**src/rtl/mac_lane_array.sv**
```systemverilog
`default_nettype none
// ============================================================================
// Module      : mac_lane_array
// Description : Multi-lane multiply-accumulate neuron. Each accepted beat
//               carries LANES activation/weight pairs whose products are
//               summed and accumulated over ACC_LEN beats on top of a signed
//               bias. Optional saturation and ReLU are applied, and one
//               result per group is presented on a valid/ready output.
// Revision    : 1.0 - initial release
// ============================================================================
module mac_lane_array #(
    parameter int IN_BITWIDTH  = 16,
    parameter int OUT_BITWIDTH = 32,
    parameter int B_BITS       = 15,
    parameter int LANES        = 4,
    parameter int ACC_LEN      = 3,
    parameter int SATURATE     = 1,
    parameter int RELU         = 0
) (
    input  logic                                clk,
    input  logic                                rst,
    input  logic                                in_valid,
    output logic                                in_ready,
    input  logic [LANES*IN_BITWIDTH-1:0]        a_in,
    input  logic [LANES*IN_BITWIDTH-1:0]        w_in,
    input  logic signed [B_BITS:0]              bias,
    output logic                                out_valid,
    input  logic                                out_ready,
    output logic signed [OUT_BITWIDTH-1:0]      out_data,
    output logic                                out_sat,
    output logic [31:0]                         beat_cnt
);

    localparam int C_PROD_W = 2 * IN_BITWIDTH;
    localparam int C_SUM_W  = OUT_BITWIDTH + C_PROD_W + $clog2(LANES) + 1;
    localparam logic [31:0] C_LAST_BEAT = 32'(ACC_LEN - 1);

    // Representable result range, sign-extended to the full summation width
    localparam logic signed [C_SUM_W-1:0] C_MAX =
        {{(C_SUM_W-OUT_BITWIDTH+1){1'b0}}, {(OUT_BITWIDTH-1){1'b1}}};
    localparam logic signed [C_SUM_W-1:0] C_MIN =
        {{(C_SUM_W-OUT_BITWIDTH+1){1'b1}}, {(OUT_BITWIDTH-1){1'b0}}};

    // ------------------------------------------------------------------------
    // State
    // ------------------------------------------------------------------------
    logic [31:0]                    beat_cnt_q, beat_cnt_d;
    logic signed [C_PROD_W-1:0]     prod_q [LANES];
    logic signed [C_PROD_W-1:0]     prod_d [LANES];
    logic                           p_valid_q, p_valid_d;
    logic                           p_first_q, p_first_d;
    logic                           p_last_q,  p_last_d;
    logic signed [B_BITS:0]         p_bias_q,  p_bias_d;

    logic signed [OUT_BITWIDTH-1:0] acc_q, acc_d;
    logic                           sticky_q, sticky_d;
    logic                           out_valid_q, out_valid_d;
    logic signed [OUT_BITWIDTH-1:0] out_data_q, out_data_d;
    logic                           out_sat_q, out_sat_d;

    logic                           w_accept;
    logic signed [C_PROD_W-1:0]     w_lane_prod [LANES];
    logic signed [C_SUM_W-1:0]      w_sum;
    logic                           w_over;
    logic                           w_under;
    logic                           w_clamp;
    logic                           w_sticky;
    logic signed [OUT_BITWIDTH-1:0] w_result;

    // A held output stalls everything; a last beat sitting in stage P costs one
    // bubble so two group results can never land in the output register together.
    assign in_ready = !(out_valid_q && !out_ready) && !(p_valid_q && p_last_q);
    assign w_accept = in_valid && in_ready;

    assign out_valid = out_valid_q;
    assign out_data  = out_data_q;
    assign out_sat   = out_sat_q;
    assign beat_cnt  = beat_cnt_q;

    // Per-lane full-precision signed products
    generate
        for (genvar gi = 0; gi < LANES; gi++) begin : g_lane
            assign w_lane_prod[gi] = $signed(a_in[gi*IN_BITWIDTH +: IN_BITWIDTH])
                                   * $signed(w_in[gi*IN_BITWIDTH +: IN_BITWIDTH]);
        end
    endgenerate

    // Stage P: capture products, group position flags and bias on accepted beats
    always_comb begin
        beat_cnt_d = beat_cnt_q;
        p_valid_d  = 1'b0;
        p_first_d  = p_first_q;
        p_last_d   = p_last_q;
        p_bias_d   = p_bias_q;
        for (int i = 0; i < LANES; i++) begin
            prod_d[i] = prod_q[i];
        end
        if (w_accept) begin
            p_valid_d = 1'b1;
            p_first_d = (beat_cnt_q == '0);
            p_last_d  = (beat_cnt_q == C_LAST_BEAT);
            if (beat_cnt_q == '0) begin
                p_bias_d = bias;
            end
            for (int i = 0; i < LANES; i++) begin
                prod_d[i] = w_lane_prod[i];
            end
            beat_cnt_d = (beat_cnt_q == C_LAST_BEAT) ? '0 : beat_cnt_q + 32'd1;
        end
    end

    // Stage A arithmetic: full-width sum, then clamp or wrap to the result width
    always_comb begin
        w_sum = p_first_q ? C_SUM_W'(p_bias_q) : C_SUM_W'(acc_q);
        for (int i = 0; i < LANES; i++) begin
            w_sum = w_sum + C_SUM_W'(prod_q[i]);
        end
        w_over  = (w_sum > C_MAX);
        w_under = (w_sum < C_MIN);
        if (SATURATE != 0) begin
            w_clamp = w_over || w_under;
            if (w_over) begin
                w_result = C_MAX[OUT_BITWIDTH-1:0];
            end else if (w_under) begin
                w_result = C_MIN[OUT_BITWIDTH-1:0];
            end else begin
                w_result = w_sum[OUT_BITWIDTH-1:0];
            end
        end else begin
            w_clamp  = 1'b0;
            w_result = w_sum[OUT_BITWIDTH-1:0];
        end
        // Sticky clamp flag restarts with each group's first beat
        w_sticky = (p_first_q ? 1'b0 : sticky_q) || w_clamp;
    end

    // Stage A state update and output register with valid/ready hold
    always_comb begin
        acc_d       = acc_q;
        sticky_d    = sticky_q;
        out_valid_d = out_valid_q && !out_ready;
        out_data_d  = out_data_q;
        out_sat_d   = out_sat_q;
        if (p_valid_q) begin
            acc_d    = w_result;
            sticky_d = w_sticky;
            if (p_last_q) begin
                out_valid_d = 1'b1;
                out_data_d  = ((RELU != 0) && w_result[OUT_BITWIDTH-1]) ? '0 : w_result;
                out_sat_d   = w_sticky;
            end
        end
    end

    // State registers with synchronous reset; a partial group is discarded
    always_ff @(posedge clk) begin
        if (rst) begin
            beat_cnt_q  <= '0;
            p_valid_q   <= 1'b0;
            p_first_q   <= 1'b0;
            p_last_q    <= 1'b0;
            p_bias_q    <= '0;
            for (int i = 0; i < LANES; i++) begin
                prod_q[i] <= '0;
            end
            acc_q       <= '0;
            sticky_q    <= 1'b0;
            out_valid_q <= 1'b0;
            out_data_q  <= '0;
            out_sat_q   <= 1'b0;
        end else begin
            beat_cnt_q  <= beat_cnt_d;
            p_valid_q   <= p_valid_d;
            p_first_q   <= p_first_d;
            p_last_q    <= p_last_d;
            p_bias_q    <= p_bias_d;
            for (int i = 0; i < LANES; i++) begin
                prod_q[i] <= prod_d[i];
            end
            acc_q       <= acc_d;
            sticky_q    <= sticky_d;
            out_valid_q <= out_valid_d;
            out_data_q  <= out_data_d;
            out_sat_q   <= out_sat_d;
        end
    end

endmodule
`default_nettype wire

```
**config.mk**
```make
export PLATFORM = ihp-sg13g2
export DESIGN_NAME = mac_lane_array
export DESIGN_NICKNAME = d
export VERILOG_FILES = /design/src/rtl/mac_lane_array.sv
export SDC_FILE = /design/constraint.sdc
export NUM_CORES = 2
export LEC_CHECK = 0
export CAP_MARGIN = 20
export CORE_AREA = 20 20 571 574
export DETAILED_ROUTE_END_ITERATION = 16
export DIE_AREA = 0 0 591 594
export DONT_BUFFER_PORTS = 1
export SETUP_SLACK_MARGIN = 0.15
export SLEW_MARGIN = 20
export SYNTH_ARGS = -nofsm -noshare
export SYNTH_HDL_FRONTEND = slang
export SYNTH_SLANG_ARGS = --single-unit
```
**constraint.sdc**
```tcl
create_clock -name clk -period 4.6 [get_ports clk]
set_input_delay 0.46 -clock clk [delete_from_list [all_inputs] [get_ports clk]]
set_output_delay 0.46 -clock clk [all_outputs]
set_load 0.01 [all_outputs]
```
* After elaboration in Yosys (flattened, before gate mapping)
Memories as Yosys holds them, arrays and structs flattened.
Cells that the tools add are included.
** Operators by class
- Add/subtract/negate cells :: 5
- $mul :: 4
- $lt $le $gt $ge :: 2
- Equality and inequality tests :: 1
- Multiplexer cells :: 16
- Bitwise gates (word level) :: 4
- Reductions and logical operators :: 12
** Operators by type and width (count)
- 67-bit by 32-bit adder with 67-bit output :: 4
- 32-bit 2-to-1 mux :: 7
- 16-bit by 16-bit multiplier with 32-bit output :: 4
- 128-bit 2-to-1 mux :: 1
- 67-bit by 32-bit > comparator with 1-bit output (second input constant) :: 1
- 67-bit by 32-bit < comparator with 1-bit output (second input constant) :: 1
- 67-bit 2-to-1 mux :: 1
- 32-bit by 1-bit adder with 32-bit output (second input constant) :: 1
- 32-bit by 2-bit == test with 1-bit output (second input constant) :: 1
- 32-bit zero test :: 1
- 1-bit 2-to-1 mux :: 7
- 1-bit logical AND :: 4
- 1-bit bitwise OR :: 4
- 2-bit AND reduction :: 2
- 1-bit zero test :: 3
- 1-bit logical OR :: 2
** Word-level totals
- Bits in registers :: 118
- Bits in writable memories :: 128
- Output and inout bits :: 67
- Word-level logic and storage cells :: 55
- Memories kept :: 1
** Memory list
- prod_q :: depth 4, bits a word 32, rd ports 4, clocked after Yosys merged registers in 0, write ports 4, line 48 : logic signed [C_PROD_W-1:0] prod_q [LANES];

* Longest topological paths before layout
- Word-level depth :: 8
- Mapped depth :: 45
- Mapped depth without buffers :: 32

* Worst setup path after synthesis
OpenSTA, ideal clock, no wires.
- Path type :: input -> register
- Start point :: in a_in[50]
- End point :: mem prod_q[3][29] (netlist bit)
- Data arrival time :: 4.684 ns
- Required time :: 4.474 ns
- Slack :: -0.210 ns
- Stages on the path :: 38
- Buffers on the path :: 6
- Path through :: buf_4 -> nand2_1 -> xor2_1 -> xnor2_1 -> o21ai_1 -> buf_1 -> a221oi_1 -> xnor2_1 -> buf_1 -> nor4_1 -> mux2_1 -> xor2_1 -> or2_1 -> a22oi_1 -> a21o_1 -> buf_4 -> a221oi_1 -> or3_2 -> [2 not listed] -> a221oi_1 -> or4_1 -> buf_4 -> nand3_1 -> a21oi_2 -> o21ai_1 -> buf_2 -> o21ai_1 -> a21oi_1 -> o21ai_1 -> a21oi_2 -> or2_1 -> a221oi_1 -> nor2_1 -> o21ai_1 -> xor2_1 -> nand2_1 -> a21oi_1
** RTL lines
- start, declared :: line 24 : input logic [LANES*IN_BITWIDTH-1:0] a_in,
- end, declared :: line 48

* Worst setup path in the final report
- Start point :: reg p_first_q
- End point :: reg out_data_q[1], in the netlist out_data[1]
** Between the ends
- Longest elaborated chain between the ends :: 8
- Elaborated cells between the ends (all ways) :: 9
- Those cells by class :: add/sub: 4; order compare: 2; mux: 3
** RTL lines
- start, declared :: line 51 : logic p_first_q, p_first_d;
- start signal, assigned :: line 174 : p_first_q <= p_first_d;
- 67-bit 2-to-1 mux (*) :: line 114 : w_sum = p_first_q ? C_SUM_W'(p_bias_q) : C_SUM_W'(acc_q);
- 67-bit by 32-bit adder with 67-bit output (*) (4 in series) :: line 116 : w_sum = w_sum + C_SUM_W'(prod_q[i]);
- 67-bit by 32-bit < comparator with 1-bit output :: line 119 : w_under = (w_sum < C_MIN);
- 32-bit 2-to-1 mux :: line 124 : end else if (w_under) begin
- 32-bit 2-to-1 mux (*) :: line 122 : if (w_over) begin
- end signal, assigned :: line 183 : out_data_q <= out_data_d;
- end, declared :: line 58 : logic signed [OUT_BITWIDTH-1:0] out_data_q, out_data_d;
Every way passes the cells marked *; elsewhere a longest branch is shown, timed or not.
A chain may end at the register's enable or synchronous reset.

==> flow_metrics.tcl <==
set metrics [dict create \
    outcome "complete, but fails checks" \
    violations "negative setup slack" \
    crit_path_max_fanout 8 \
    worst_ep_required_time_ns 4.75 \
    worst_slack_ns -0.115 \
    cpMaxStageDelayCell "sg13g2_dfrbpq_2" \
    tap_cells 0 \
    worst_setup_start_kind "flip-flop" \
    cp_data_arrival_time_ns 4.86 \
    insertion_delay_ns 0.27 \
    clk_pin_slew_worst_paths_ns 0.02 \
    initialDrtViolationCount 4349 \
    finalHoldViolCount 0 \
    vias_per_cell 6.16 \
    antenna-diode-count 0 \
    layout_min_cycle_time_ns 4.72 \
    clk_root_buffer_cell "sg13g2_buf_16" \
    max_fanout_violation_count 0 \
    timing.fmax_ghz 0.212 \
    global_route.overflow_total 0 \
    area_growth_syn_to_layout_pct 1.99 \
    timing_worst_setup_path_type "flip-flop to flip-flop" \
    dr_wl_metal4_mm 18.5 \
    antenna_violating_nets_post_route 0 \
    max-slew-margin-rel_pct 76.4 \
    placedInstanceArea_sq_um 119000 \
    post_synthesis_instance_area_sq_um 121000 \
    totalWireLength_mm 281 \
    grt_setup_unrepaired "yes" \
    place.port_buffers 0 \
    layout_worst_path_cycle_share_pct 103 \
    avgSynthCellArea_sq_um 10.7 \
    largest_net_degree_at_the_start_of_global_routing 191 \
    track_usage_pct 9.86 \
    tritoncts "done" \
    layout_commonest_cell "sg13g2_xnor2_1" \
    num_io_pins 215 \
    tightest_hold_check_type "input pin to flip-flop" \
    worst_slew_pin_slew_ns 0.593 \
    stdcell_area_sq_um 123000 \
    critical_path.most_common_cell "sg13g2_a221oi_1" \
    setup_violations 46 \
    placement_rows 145 \
    critPathCaptureType "flip-flop" \
    global_route_wire_length_before_repair_mm 432 \
    die_y_um 594 \
    htreeDepth 3 \
    floorplan.core_area_sq_um 302000 \
    firstDrtPassIters 5 \
    die_area_sq_um 351000 \
    layout.cells.most_common_list "1876 x sg13g2_xnor2_1, 1842 x sg13g2_nand2_1, 1112 x sg13g2_o21ai_1, 1032 x sg13g2_buf_1, 947 x sg13g2_nor2_1" \
    detailroute.wirelength.metal3_mm 118 \
    ys_seq_elements 246 \
    post_synthesis_cell_count 11200 \
    gr-usage-metal3_pct 15.2 \
    final_layout_net_count 11500 \
    floorplan.die.width_um 591 \
    crit_path_max_incr_delay_ns 0.24 \
    synth_ff_type "sg13g2_dfrbpq_1" \
    numClockSinks 246 \
    clockBufferDepth 3 \
    metal2_usage_pct 24.7 \
    setup_ws_pre_cts_ns -0.352 \
    hold-worst-slack_ns 0.265 \
    post-route-drc-count 0 \
    ys_seq_area_share_pct 9.99 \
    gr-usage-metal4_pct 0.441 \
    antenna_found_initial 2 \
    share_of_post_route_cells_with_drive_strength_above_1_pct 3.01 \
    max_cap_violations 0 \
    routed-via-count 69900 \
    setup.reg_to_reg.worst_slack_ns -0.12 \
    wl_metal2_mm 145 \
    average_wire_per_cell_in_the_routed_design_um 24.8 \
    via_count_of_the_first_global_routing_pass 64700 \
    report.final.slew_viol_count 0 \
    gp_congestion 0.508 \
    finalClockSkew_ns 0.0109 \
    globalRoute.busiestLayer "Metal2" \
    start_util_pct 40.0 \
    dp_hpwl_mm 222 \
    yosys.cell_types.count 37 \
    synthesis.yosys.warnings 1 \
    tritoncts.num_buffers 40 \
]
==> kinds of logic (layout without fill, tap and decap cells) <==
kind of cell / Yosys count / after routing / share of synthesized area (%)
simple gates: 4473 / 4473 / 29.8
xor+xnor: 2449 / 2449 / 29.5
compound gates: 2385 / 2385 / 19.5
buf+inv: 1623 / 1496 / 10.5
flops: 246 / 246 / 9.99
mux: 50 / 50 / 0.752
other cells: 1 / 246 / 0.00601
==> registers in the layout, indices dropped and copies added, names as in the netlist <==
| signal | flops |
|---|---|
| acc_q | 32 |
| out_data | 32 |
| out_valid | 1 |
| p_valid_q | 1 |
| out_sat | 1 |
| sticky_q | 1 |
| p_first_q | 1 |
| prod_q | 128 |
| beat_cnt | 32 |
| p_bias_q | 16 |
| p_last_q | 1 |
==> cell type report <==
| cell class | count | area (sq um) |
|---|---|---|
| inverter | 321 | 1750 |
| clock buffer | 41 | 1860 |
| sequential | 246 | 12100 |
| tie | 246 | 1790 |
| clock inverter | 1 | 7.26 |
| fill | 19700 | 179000 |
| multi-input combinational | 9357 | 96800 |
| timing repair buffer | 1133 | 8830 |
==> path summary, 6_finish.rpt <==
kind | from | endpoint | cells after the start
min reg2reg | acc_q[22]$_SDFFE_PP0P_ | acc_q[22]$_SDFFE_PP0P_ | 2
max | p_first_q$_SDFFE_PP0P_ | out_data[1]$_SDFFE_PP0P_ | 37
max reg2reg | p_first_q$_SDFFE_PP0P_ | out_data[1]$_SDFFE_PP0P_ | 37
min | rst | beat_cnt[3]$_SDFFE_PP0P_ | 1
==> synthesized netlist by cell type, types with 225 or more instances <==
cell             count  area [sq um]
sg13g2_xor2_1      573          8320
sg13g2_o21ai_1    1112         10100
sg13g2_dfrbpq_1    246         12100
sg13g2_a21o_1      225          2860
sg13g2_buf_1      1009          7320
sg13g2_nand2_1    1899         13800
sg13g2_xnor2_1    1876         27200
sg13g2_and2_1      332          3010
sg13g2_or2_1       324          2940
sg13g2_a21oi_1     746          6770
sg13g2_nand2b_1    275          2490
sg13g2_nor2_1      968          7030
sg13g2_inv_1       321          1750
==> critical path: cells and delay by family, from the launching register on <==
kind | cells | cell delay, ns
and+or+nand+nor | 8 | 0.94
DFF | 1 | 0.24
muxes | 3 | 0.41
buffers and inverters | 7 | 0.76
AOI/OAI and AO/OA | 13 | 1.45
xor gates and xnor gates | 6 | 0.79
==> what timing repair did <==
item / 4_1_cts / 5_1_grt
hold buffers: 0 / 0
setup endpoints to repair: 77 / 100
pin swaps: 37 / 270
gates resized for setup: 25 / 151
setup buffers: 20 / 105
==> routing by layer <==
layer | up-vias | share of wire [%]
Metal3 | 2598 | 42
Metal4 | 18 | 6.6
Metal2 | 31300 | 52
Metal5 | - | 0.050
Metal1 | 36000 | -
==> through the flow <==
step	utilization (%)	setup TNS [ns]	cells
6_report	40.8	-1.81	11300
4_1_cts	40.3	-2.13	11200
3_3_place_gp	39.6	-2.94	11200
5_1_grt	40.8	-31.11	11300
3_5_place_dp	39.6	-13.32	11200
2_1_floorplan	-	-0.108	11500
Power is not shown: default switching activity piles up to over one toggle a cycle in this logic, so the estimate is an artifact.
